**config.mk**
```make
export PLATFORM = ihp-sg13g2
export DESIGN_NAME = sum_loop_ctrl
export DESIGN_NICKNAME = d
export VERILOG_FILES = /design/src/rtl/sum_loop_ctrl.sv
export SDC_FILE = /design/constraint.sdc
export NUM_CORES = 1
export LEC_CHECK = 0
export ABC_CLOCK_PERIOD_IN_PS = 1950
export BUFFER_PORTS_ARGS = -buffer_cell sg13g2_buf_2
export CAP_MARGIN = 5
export CORE_AREA = 22 22 86 89
export DETAILED_ROUTE_END_ITERATION = 7
export DIE_AREA = 0 0 108 111
export HOLD_SLACK_MARGIN = 0.03
export PLACE_DENSITY_LB_ADDON = 0.08
export SLEW_MARGIN = 20
export SYNTH_ARGS = -nofsm -noshare
export SYNTH_HDL_FRONTEND = slang
export SYNTH_SLANG_ARGS = --single-unit
```
**constraint.sdc**
```tcl
create_clock -name clk -period 1.95 [get_ports clk]
set_input_delay 0.4875 -clock clk [delete_from_list [all_inputs] [get_ports clk]]
set_output_delay 0.4875 -clock clk [all_outputs]
set_load 0.005 [all_outputs]
```
**src/rtl/sum_loop_ctrl.sv**
```systemverilog
// Sequencer that drives a regfile/adder datapath to compute sum(1..N) with start/busy/done/err handshake.
// Optional iteration counter output enabled by defining SUM_LOOP_CTRL_ITER_CNT_EN.
`timescale 1ns/1ps

module sum_loop_ctrl #(
    parameter int unsigned DW = 8
) (
    input  logic          clk,
    input  logic          rst,
    input  logic          start,
    input  logic [DW-1:0] limit_in,
    input  logic          abort,
    input  logic          le,
    output logic          MuxSel,
    output logic [DW-1:0] imm,
    output logic [3:0]    raddr1,
    output logic [3:0]    raddr2,
    output logic [3:0]    waddr,
    output logic          wEn,
    output logic          outBuf,
    output logic          busy,
    output logic          done,
    output logic          err
`ifdef SUM_LOOP_CTRL_ITER_CNT_EN
    ,
    output logic [DW-1:0] iter_cnt
`endif
);

    typedef enum logic [3:0] {
        S_IDLE,
        S_LD_N,
        S_LD_ONE,
        S_INIT_I,
        S_CLR_SUM,
        S_CMP,
        S_ACC,
        S_INC,
        S_DONE
    } state_t;

    state_t        r_state;
    state_t        w_next;
    logic [DW-1:0] r_limit;
    logic [DW-1:0] r_imm;
    logic [3:0]    r_ra1;
    logic [3:0]    r_ra2;
    logic [3:0]    r_wa;
    logic          r_mux;
    logic          r_wen;
    logic          r_outbuf;
    logic          r_busy;
    logic          r_done;
    logic          r_err;
    logic          w_accept;
    logic          w_reject;
    logic          w_abort;

    // N = all-ones is rejected: i could never exceed it.
    assign w_accept = (r_state == S_IDLE) && start && (limit_in != '1);
    assign w_reject = (r_state == S_IDLE) && start && (limit_in == '1);
    assign w_abort  = abort && (r_state != S_IDLE);

    always_comb begin
        w_next = r_state;
        if (w_abort) begin
            w_next = S_IDLE;
        end else begin
            case (r_state)
                S_IDLE:    if (w_accept) w_next = S_LD_N;
                S_LD_N:    w_next = S_LD_ONE;
                S_LD_ONE:  w_next = S_INIT_I;
                S_INIT_I:  w_next = S_CLR_SUM;
                S_CLR_SUM: w_next = S_CMP;
                S_CMP:     w_next = le ? S_ACC : S_DONE;
                S_ACC:     w_next = S_INC;
                S_INC:     w_next = S_CMP;
                S_DONE:    w_next = S_IDLE;
                default:   w_next = S_IDLE;
            endcase
        end
    end

    // Outputs are registered from the next state so they line up with the state they describe.
    always_ff @(posedge clk or posedge rst) begin
        if (rst) begin
            r_state  <= S_IDLE;
            r_limit  <= '0;
            r_imm    <= '0;
            r_ra1    <= '0;
            r_ra2    <= '0;
            r_wa     <= '0;
            r_mux    <= 1'b0;
            r_wen    <= 1'b0;
            r_outbuf <= 1'b0;
            r_busy   <= 1'b0;
            r_done   <= 1'b0;
            r_err    <= 1'b0;
        end else begin
            r_state  <= w_next;
            if (w_accept) r_limit <= limit_in;
            r_imm    <= '0;
            r_ra1    <= '0;
            r_ra2    <= '0;
            r_wa     <= '0;
            r_mux    <= 1'b0;
            r_wen    <= 1'b0;
            r_outbuf <= 1'b0;
            r_done   <= 1'b0;
            r_busy   <= (w_next != S_IDLE);
            r_err    <= w_reject;
            case (w_next)
                S_LD_N:    begin r_mux <= 1'b1; r_wa <= 4'd3; r_wen <= 1'b1; end
                S_LD_ONE:  begin r_mux <= 1'b1; r_imm <= DW'(1); r_wa <= 4'd4; r_wen <= 1'b1; end
                S_INIT_I:  begin r_mux <= 1'b1; r_imm <= DW'(1); r_wa <= 4'd1; r_wen <= 1'b1; end
                S_CLR_SUM: begin r_mux <= 1'b1; r_wa <= 4'd2; r_wen <= 1'b1; end
                S_CMP:     begin r_ra1 <= 4'd1; r_ra2 <= 4'd3; end
                S_ACC:     begin r_ra1 <= 4'd2; r_ra2 <= 4'd1; r_wa <= 4'd2; r_wen <= 1'b1; end
                S_INC:     begin r_ra1 <= 4'd1; r_ra2 <= 4'd4; r_wa <= 4'd1; r_wen <= 1'b1; end
                S_DONE:    begin r_ra1 <= 4'd2; r_outbuf <= 1'b1; r_done <= 1'b1; end
                default:   ;
            endcase
        end
    end

    // Abort must suppress side effects in the very cycle it is seen, hence the combinational gating.
    assign wEn    = r_wen & ~w_abort;
    assign outBuf = r_outbuf & ~w_abort;
    assign done   = r_done & ~w_abort;
    assign imm    = (r_state == S_LD_N) ? r_limit : r_imm;
    assign MuxSel = r_mux;
    assign raddr1 = r_ra1;
    assign raddr2 = r_ra2;
    assign waddr  = r_wa;
    assign busy   = r_busy;
    assign err    = r_err;

`ifdef SUM_LOOP_CTRL_ITER_CNT_EN
    logic [DW-1:0] r_iter;

    always_ff @(posedge clk or posedge rst) begin
        if (rst) begin
            r_iter <= '0;
        end else if (w_accept) begin
            r_iter <= '0;
        end else if (r_state == S_ACC && !w_abort) begin
            r_iter <= r_iter + DW'(1);
        end
    end

    assign iter_cnt = r_iter;
`endif

endmodule

```
Yosys cells after proc, flatten, opt, wreduce, memory -nomap -nowiden
Index checks and enable logic that the tools add are counted.
- equality and inequality tests: 17
- muxes and demuxes: 12
- bitwise operators: 3
- reductions and logical operators: 15
- operator list (operator ; count):
    $eq 4x3->1 const B ; 8
    $pmux 4 s7 ; 1
    $eq 4x2->1 const B ; 4
    $mux 4 ; 3
    $pmux 3 s4 ; 1
    $reduce_or 2->1 ; 6
    $pmux 3 s3 ; 1
    $eq 4x1->1 const B ; 2
    $eq 8x8->1 const B ; 1
    $mux 8 ; 1
    $ne 8x8->1 const B ; 1
    $reduce_bool 4->1 ; 2
    $reduce_or 6->1 ; 1
    $eq 4x4->1 const B ; 1
    $logic_and 1x1->1 ; 4
    $logic_not 4->1 ; 1
    $mux 1 ; 4
    $pmux 2 s2 ; 1
    $reduce_or 4->1 ; 1
    $and 1x1->1 ; 2
    $not 1->1 ; 1
- flip-flop bits (word level): 37
- bits of input ports: 13
- output and inout bits: 26
- word-level logic and storage cells: 58

Logic depth before layout (Yosys ltp)
Gate-level depths: netlist of run 1.
- depth in word-level cells: 9
- gate-level depth with buffers: 6

Worst setup path after synthesis of run 1
No wires, ideal clock.
- path type: reg2out
- start: reg r_state[1]
- end: out imm[0]
- data arrival time: 0.751 ns
- required time: 1.462 ns
- slack: 0.712 ns
- cell stages (with the launch flop): 5
- buffers on the path: 1
- path through: dfrbpq_1 buf_8 nand2b_1 nor3_2 mux2_1
- word-level cells in the longest chain between the ends: 2
- ends and longest elaborated chain (item ; RTL line ; source):
    from (decl) ; 42 ; state_t r_state;
    from (signal assigned) ; 100 ; r_state <= w_next;
    $eq 4x1->1 ; 130 ; assign imm = (r_state == S_LD_N) ? r_limit : r_imm;
    $mux 8 ; 130 ;
    to (decl) ; 15 ; output logic [DW-1:0] imm,
No other way between the ends.

Worst setup path after layout of run 1
Same ends and word-level chain as after synthesis.

==> results of run 1 <==
-- flip-flops by register name, indices dropped and copies added, names as in the netlist --
register	cells
r_limit	8
r_state	3
raddr2	3
waddr	3
raddr1	2
MuxSel	1
busy	1
err	1
r_done	1
r_imm	1
r_wen	1
-- critical path: stages, from the launching register on --
cell and delay, ns:
dfrbpq_1 0.22, nand2b_1 0.17, nor3_2 0.25, mux2_1 0.22, buf_2 0.08
-- Yosys cell counts, drive strengths merged --
| master | number |
|---|---|
| nand3b | 2 |
| buf | 10 |
| nor4 | 1 |
| nand4 | 2 |
| and2 | 11 |
| a221oi | 1 |
| mux2 | 10 |
| nor2 | 9 |
| or3 | 1 |
| a22oi | 1 |
| tielo | 1 |
| nand2b | 3 |
| nor3 | 4 |
| or2 | 3 |
| inv | 6 |
| a21oi | 4 |
| nand2 | 6 |
| a21o | 4 |
| o21ai | 4 |
| or4 | 1 |
| nor2b | 3 |
| dfrbpq | 25 |
-- how the worst min path moves through the flow --
stage	startpoint	end	slack, ns	cells after the start
finish	r_limit[2]	r_limit[2]	0.33	1
global route	r_limit[4]	r_limit[4]	0.34	1
CTS	r_limit[4]	r_limit[4]	0.33	1
detailed placement	r_limit[4]	r_limit[4]	0.31	1
global placement	r_limit[1]	r_limit[1]	0.31	1
floorplan	r_limit[1]	r_limit[1]	0.30	1
-- logic make-up after synthesis --
logic type             after synthesis  synth area share, %
muxes                               10                 8.40
other                                1                0.336
AOI/OAI and AO/OA                   14                 6.88
DFF                                 25                 56.7
buffers and inverters               16                 7.56
and+or+nand+nor                     46                 20.2
-- routing by layer --
metal	GRT usage (%)	up-vias	part of all wire [%]
Metal1	-	469	-
Metal2	13.2	398	55
Metal3	7.26	6	44
Metal4	0	0	0.78
Metal5	0	-	0
-- where the power goes --
group	internal, W	total, W	switching, W
Combinational	0.000254	0.000467	0.000213
Clock	0.0000563	0.000166	0.000109
Sequential	0.000920	0.000964	0.0000434
-- stage by stage --
step | power [W] | hold slack, ns
final | 0.00160 | 0.329
after global routing | 0.00169 | 0.339
after CTS | 0.00161 | 0.332
after detailed placement | 0.00145 | 0.309
after global placement | 0.00144 | 0.308
after floorplan | 0.00133 | 0.298
-- cell type report --
cell class	count	area (sq um)	area share (%)
repair buffers	42	367	14.8
inverters	6	32.7	1.32
flip-flops and latches	25	1220	49.4
clock buffers	5	45.4	1.83
tie cells	4	29.0	1.17
multi-input cells	70	766	30.9
clock inverters	3	16.3	0.658
==> results.yml, run 1 <==
outcome:
  status: "completed"
global_route:
  grt_pass1_wl_um: 6190
  antenna_found_initial: 0
  gr-usage-all-layers_pct: 4.89
  grt_overflow: 0
  grt_pass1_vias: 940
  grt_start_max_net_pins: 9
cts:
  clock-sinks: 25
  cts_buffer_depth: 2
  cts_setup_buffers: 0
  clock_latency_ns: 0.21
  clk_pin_slew_ns: 0.08
  cts_tree: "done"
  root_buffer: "buf_2"
  h-tree-depth: 2
  holdBufCountCts: 0
  cts_made_buffers: 5
  ctsResizeCount: 0
detailed_routing:
  dr_wl_metal3_um: 1740
  drt-initial-drc-count: 70
  first_pass_iters: 4
  routed_wl_um: 3970
  vias: 873
  wl_metal2_um: 2190
  viasPerCell: 5.63
  wl_per_cell_um: 25.6
  antenna_left: 0
  drc: 0
  route.metal4.wl_um: 31
cells_and_area:
  stdcell_area_sq_mm: 0.00248
  synthToLayoutAreaGrowth_pct: 14.8
  n_antenna_cell: 0
  stdcell_count: 155
  fillers: 228
  fin_nets: 167
  layout_commonest_cell: "buf_2"
  final_core_utilization_pct: 60.5
  layout_common_cells: "buf_2 (39), dfrbpq_1 (25), mux2_1 (10)"
  drive_gt1_share_pct: 28.4
synth:
  synth_top_area_cell: "dfrbpq_1"
  ys_seq_area_share_pct: 56.7
  synth_top_area_share_pct: 56.7
  ys_seq_elements: 25
  yosysUniqueCellTypes: 27
  synth_cells: 112
  synth_top_cells_by_area: "dfrbpq_1 (57%), mux2_1 (8.4%), and2_1 (3.8%)"
  yosys_warnings: 1
  avgSynthCellArea_sq_um: 19.3
  synth_area_sq_mm: 0.00216
worst_setup_path:
  cp_max_fo: 8
  path_class: "register to output pin"
  cp-startpoint: "r_state[1]"
  crit_required_ns: 1.46
  cp.arrival_ns: 1.14
  r2r-start: "r_state[0]"
  rrSetupSlack_ns: 0.61
  ff2ff_path_depth: 6
  r2r_end: "r_limit[7]"
  end_kind: "output pin"
  crit_path_start_kind: "register"
  endpoint: "imm[0]"
sta:
  fin_setup_tns_ns: 0
  setup_viol: 0
  hold_viol_final: 0
  period_minus_slack_ns: 1.63
  slew_viol_final: 0
  drv_fanout: 0
  grt_setup_unrepaired: "false"
  final_critical_path_setup_slack_ns: 0.318
  fin_crit_sh_pct: 83.7
  worstMarginPinSlew_ns: 0.308
  max_freq_ghz: 0.613
  slew_headroom_pct: 87.7
  skew_ns: 0.00794
job:
  drv_cap: 0
floorplan:
  ios: 39
  die_area_sq_mm: 0.0120
  fp.dieW_um: 108
  start_util_pct: 52.7
  core_sq_mm: 0.00410
  fp.dieH_um: 111
  nWellTaps: 0
  num_rows: 17
place:
  dpl.hpwl_um: 3220
  dp_slack_ns: 0.503
  dp_cells: 147
  dpl_cell_area_sq_mm: 0.00242
  io_buffers: 34
  place_congestion: 0.534
pwr:
  p_leak_nw: 112
  power_density_mw_per_mm2: 644
  max-vdd-ir-drop_v: 0.00297
hold_path:
  min-delay-path-class: "register to register"
No activity file was read; power rests on OpenSTA's default activity.
==> run 2: changes to the inputs <==
- ABC_AREA: default -> 1
- ABC_CLOCK_PERIOD_IN_PS: 1950 -> 1400
- CORE_AREA: 22 22 86 89 -> 22 22 91 94
- DIE_AREA: 0 0 108 111 -> 0 0 113 116
- clock period: 1.95 -> 1.4 ns (I/O delays scaled with it)
==> run 2 against run 1 <==
- clock power is 39% higher
- routed wire length fell by 3.0%
- core utilization shrank 6.9 points
- critical path type unchanged
- largest power group unchanged
==> results.yml, run 2 <==
outcome:
  status: "completed"
pwr:
  power_density_mw_per_mm2: 998
  p_leak_nw: 145
  combinationalPowerShare_pct: 33.7
  p_switching_w: 0.000668
  max-vdd-ir-drop_v: 0.0193
  internal_power_w: 0.00183
  p_clk_share_pct: 9.2
  p_sw_share_pct: 26.8
  power.share.sequential_pct: 57.1
worst_setup_path:
  end_kind: "output pin"
  cp-startpoint: "r_state[1]"
  cp_slowest_cell: "dfrbpq_1"
  path_common_cell: "nand2b_1"
  cp_max_fo: 6
  r2r_end: "raddr2[0]"
  r2r-start: "r_state[1]"
  crit_required_ns: 1.05
  cp.arrival_ns: 0.95
  crit_path_start_kind: "register"
  cp_num_buf_inv: 2
  rrSetupSlack_ns: 0.32
  ff2ff_path_depth: 8
  path_class: "register to output pin"
  crit_path_max_incr_delay_ns: 0.22
  crit_family: "simple AND/OR/NAND/NOR gates"
  path_cells: "nand2b_1 -> nand2b_1 -> buf_1 -> nor2_1 -> buf_2"
global_route:
  gr-usage-all-layers_pct: 4.25
  antenna_found_initial: 0
  grt_start_max_net_pins: 9
  grt_pass1_vias: 898
  grt_overflow: 0
  grt_pass1_wl_um: 5750
floorplan:
  nWellTaps: 0
  start_util_pct: 44.5
  num_rows: 18
  fp.dieH_um: 116
  fp.dieW_um: 113
  core_sq_mm: 0.00467
  ios: 39
  die_area_sq_mm: 0.0131
place:
  io_buffers: 34
  place_congestion: 0.517
  dpl_cell_area_sq_mm: 0.00240
  dpl.hpwl_um: 3160
sta:
  skew_ns: 0.00539
  hold_viol_final: 0
  setup_viol: 0
  fin_setup_tns_ns: 0
  grt_setup_unrepaired: "false"
  period_minus_slack_ns: 1.30
  max_freq_ghz: 0.770
  drv_fanout: 0
  fin_crit_sh_pct: 92.7
  hold_slack_ns: 0.301
  worstMarginPinSlew_ns: 0.212
  slew_headroom_pct: 91.5
  slew_viol_final: 0
cts:
  cts_made_buffers: 5
  clock_latency_ns: 0.20
  root_buffer: "buf_2"
  h-tree-depth: 2
  cts_buffer_depth: 2
  clock-sinks: 25
  clk_pin_slew_ns: 0.08
  cts_tree: "done"
hold_path:
  hold_start: "r_limit[5]"
  min_to: "r_limit[5]"
  worst_hold_path.num_cells: 2
  min-delay-path-class: "register to register"
detailed_routing:
  antenna_left: 0
  vias: 845
  wl_metal2_um: 2070
  routed_wl_um: 3850
  drt-initial-drc-count: 56
  wl_per_cell_um: 22.2
  route.metal4.wl_um: 22
  drc: 0
  viasPerCell: 4.88
  first_pass_iters: 3
  dr_wl_metal3_um: 1760
synth:
  synth_area_sq_mm: 0.00208
  synth_top_area_cell: "dfrbpq_1"
  yosys_warnings: 1
  avgSynthCellArea_sq_um: 16.5
  synth_top_cells_by_area: "dfrbpq_1 (59%), nand2_1 (7.0%), nor2_1 (5.2%)"
  ys_seq_elements: 25
  synth_cells: 126
  synth_top_area_share_pct: 59.0
  yosysUniqueCellTypes: 20
  synth_ff_type: "dfrbpq_1"
  netlist_top_cells_count: "dfrbpq_1 (25), nand2_1 (20), inv_1 (18), nor2_1 (15), nand2_2 (7)"
  ys_seq_area_share_pct: 59.0
  synthMostInstantiatedCell: "dfrbpq_1"
cells_and_area:
  drive_gt1_share_pct: 34.1
  layout_commonest_cell: "buf_2"
  fin_nets: 185
  n_antenna_cell: 0
  largest_reg_flops: 8
  fillers: 281
  synthToLayoutAreaGrowth_pct: 20.3
  stdcell_area_sq_mm: 0.00250
  top_register: "r_limit"
  layout_common_cells: "buf_2 (41), dfrbpq_1 (23), inv_1 (21), nand2_1 (20), nor2_1 (14)"
job:
  drv_cap: 0
[run 2: changes by cell type in the layout (fill, tap and decap cells not counted), sizes merged, moves of 5 or more]
cell	before	now
nand3	0	5
inv	9	22
mux2	10	5
nor2	9	20
and2	11	0
nand2	6	27
[run 2: worst min-delay path, stage by stage (launching register included)]
cell,delay [ns]
dfrbpq_1,0.19
inv_1,0.04
a21oi_1,0.05
[run 2: metal layers]
metal / global-route usage, % / part of all wire (%)
Metal5: 0 / 0
Metal4: 0 / 0.57
Metal2: 10.2 / 54
Metal3: 7.13 / 46
[run 2: worst max path at each step]
stage / to / slack (ns) / cells after the start
2_1_floorplan: imm[0] / 0.35 / 3
3_3_place_gp: imm[0] / 0.12 / 4
3_5_place_dp: imm[0] / 0.12 / 4
4_1_cts: imm[4] / 0.06 / 5
5_1_grt: wEn / 0.002 / 6
6_report: imm[4] / 0.10 / 5
[run 2: cell families (layout without fill, tap and decap cells)]
kind of cell,Yosys count,count (layout),share of synthesized area [%]
AO/OA/AOI/OAI,6,6,2.62
XOR/XNOR,1,1,0.699
buffers and inverters,25,69,7.25
flip-flops,25,25,59.0
multiplexers,5,5,4.37
other,1,4,0.349
AND/OR/NAND/NOR,63,63,25.8
[run 2: power groups by stage]
stage	clock, W	combinational, W	sequential (W)
finish	0.000230	0.000841	0.00142
global route	0.000263	0.000962	0.00144
CTS	0.000239	0.000863	0.00142
detailed placement	0	0.000840	0.00144
global placement	0	0.000832	0.00144
floorplan	0	0.000539	0.00144
[run 2: final cells by class]
type | count | area [sq um] | area share [%]
multi-input combinational | 75 | 699 | 27.9
timing repair buffer | 42 | 377 | 15.1
inverter | 19 | 105 | 4.21
clock buffer | 5 | 45.4 | 1.81
tie | 4 | 29.0 | 1.16
sequential | 25 | 1230 | 49.1
clock inverter | 3 | 16.3 | 0.653
[run 2: stage by stage]
step / worst slack (ns) / std cells / power, W / util (%)
after global placement: 0.118 / 162 / 0.00228 / 51.4
after floorplan: 0.351 / 129 / 0.00197 / -
after detailed placement: 0.124 / 162 / 0.00228 / 51.4
after global routing: 0.00171 / 173 / 0.00266 / 53.5
after CTS: 0.0611 / 173 / 0.00252 / 53.4
final: 0.102 / 173 / 0.00249 / 53.5
[run 2: repair_timing]
| item | 4_1_cts | 5_1_grt |
|---|---|---|
| setup buffers | 3 | 0 |
| gates resized for setup | 0 | 3 |
| hold buffers | 0 | 0 |
| gates cloned | 0 | 0 |
| endpoints found under the setup margin | 8 | 9 |
==> run 3: changes to the inputs <==
==> constraint.sdc (replaced) <==
create_clock -name clk -period 1.4 [get_ports clk]
set_input_delay 0.28 -clock clk [delete_from_list [all_inputs] [get_ports clk]]
set_output_delay 0.28 -clock clk [all_outputs]
set_load 0.005 [all_outputs]
==> run 3 against run 2 <==
- hold slack got worse by 0.040 ns
- final area fell by 0.80%
- via count rose by 0.71%
- largest cell class unchanged
- highest routed layer unchanged
- setup slack better by 0.0019 ns
- total power is 0.73% lower
- largest power group unchanged
- flip-flop and latch count is the same
- cell count fell by 1.2%
- critical path type unchanged
==> results.yml, run 3 (synthesized netlist as in run 2, its figures left out) <==
sta:
  drv_fanout: 0
  hold_slack_ns: 0.261
  worstMarginPinSlew_ns: 0.204
  slew_viol_final: 0
  setup_viol: 0
  grt_setup_unrepaired: "false"
  fin_setup_tns_ns: 0
  skew_ns: 0.00694
  max_freq_ghz: 0.771
  period_minus_slack_ns: 1.30
  slew_headroom_pct: 91.8
  hold_viol_final: 0
  fin_crit_sh_pct: 92.6
cells_and_area:
  synthToLayoutAreaGrowth_pct: 19.4
  final_core_utilization_pct: 53.1
  largest_reg_flops: 8
  top_register: "r_limit"
  n_antenna_cell: 0
  layout_common_cells: "buf_2 (39), dfrbpq_1 (25), inv_1 (21), nand2_1 (20), nor2_1 (15)"
  layout_commonest_cell: "buf_2"
  stdcell_count: 171
  fin_nets: 183
  drive_gt1_share_pct: 32.2
worst_setup_path:
  crit_path_max_incr_delay_ns: 0.24
  cp_num_buf_inv: 2
  cp_num_cells: 5
  cp_slowest_cell: "dfrbpq_1"
  r2r-start: "r_done"
  crit_required_ns: 1.12
  ff2ff_path_depth: 8
  cp.arrival_ns: 1.02
  r2r_end: "r_wen"
  path_class: "register to output pin"
  crit_family: "flip-flops"
  end_kind: "output pin"
  path_cells: "nand2b_2 -> nand2b_1 -> buf_4 -> mux2_1 -> buf_2"
  crit_path_start_kind: "register"
  rrSetupSlack_ns: 0.34
  cp_max_fo: 8
cts:
  h-tree-depth: 2
  cts_buffer_depth: 2
  root_buffer: "buf_2"
  cts_tree: "done"
  clock-sinks: 25
  clock_latency_ns: 0.20
  clk_pin_slew_ns: 0.07
  cts_made_buffers: 5
global_route:
  grt_pass1_vias: 938
  grt_overflow: 0
  grt_start_max_net_pins: 9
  grt_pass1_wl_um: 5930
  antenna_found_initial: 0
  gr-usage-all-layers_pct: 4.30
detailed_routing:
  drc: 0
  wl_per_cell_um: 22.5
  wl_metal2_um: 2100
  drt-initial-drc-count: 36
  first_pass_iters: 4
  dr_wl_metal3_um: 1700
  viasPerCell: 4.98
  route.metal4.wl_um: 38
  routed_wl_um: 3850
  vias: 851
  antenna_left: 0
outcome:
  status: "completed"
place:
  io_buffers: 34
  place_congestion: 0.514
  dpl.hpwl_um: 3210
  dp_cells: 162
hold_path:
  min_to: "r_limit[5]"
  worst_hold_path.num_cells: 3
  hold_start: "limit_in[5]"
  min-delay-path-class: "input pin to register"
pwr:
  p_leak_nw: 143
  power_density_mw_per_mm2: 998
  max-vdd-ir-drop_v: 0.00535
floorplan:
  nWellTaps: 0
  start_util_pct: 44.5
  ios: 39
  num_rows: 18
  die_area_sq_mm: 0.0131
  core_sq_mm: 0.00467
  fp.dieH_um: 116
  fp.dieW_um: 113
job:
  drv_cap: 0
[run 3: final cells by class]
cell class,instances,area [sq um]
multi-input combinational,75,700
clock inverter,3,16.3
tie,4,29.0
sequential,25,1220
clock buffer,5,45.4
inverter,19,105
timing repair buffer,40,359
fill,300,2190
[run 3: worst max-delay path by stage]
stage,from,endpoint,slack [ns]
after floorplan,r_state[0],imm[0],0.42
after global placement,r_state[0],imm[0],0.21
after detailed placement,r_state[0],imm[0],0.20
after CTS,r_state[0],imm[0],0.08
after global routing,r_state[1],imm[0],0.03
final,r_state[1],imm[0],0.10
[run 3: worst register-to-register path: stages, from the launching register on]
cell and delay [ns]:
dfrbpq_1 0.23, nor2_2 0.10, nand2_2 0.08, nor2b_2 0.08, nand2_2 0.15, nand2_2 0.10
nor2_2 0.05, inv_1 0.05, nand3_1 0.09
[run 3: per-stage QoR]
stage	instance area [sq um]	power, W	setup WS (ns)
floorplan	2100	0.00197	0.421
global placement	2400	0.00227	0.206
detailed placement	2400	0.00228	0.197
CTS	2470	0.00251	0.0808
global route	2480	0.00264	0.0260
finish	2480	0.00248	0.104
[run 3: per-layer routing]
metal	share of wire [%]	global-route usage, %	vias to the layer above
Metal2	55	10.4	361
Metal4	0.99	0	0
Metal5	0	0	-
Metal3	44	7.10	10
Metal1	-	-	480
[run 3: what timing repair did]
item                                    in CTS  in global routing
setup buffers                                1                  0
gates resized for setup                      0                  1
endpoints found under the setup margin       1                  1
hold buffers                                 0                  0
[run 3: power by group]
part	switching (W)	internal, W	total (W)
sequential	0.0000648	0.00136	0.00142
combinational	0.000456	0.000379	0.000835
clock	0.000140	0.0000781	0.000218
total	0.000661	0.00182	0.00248
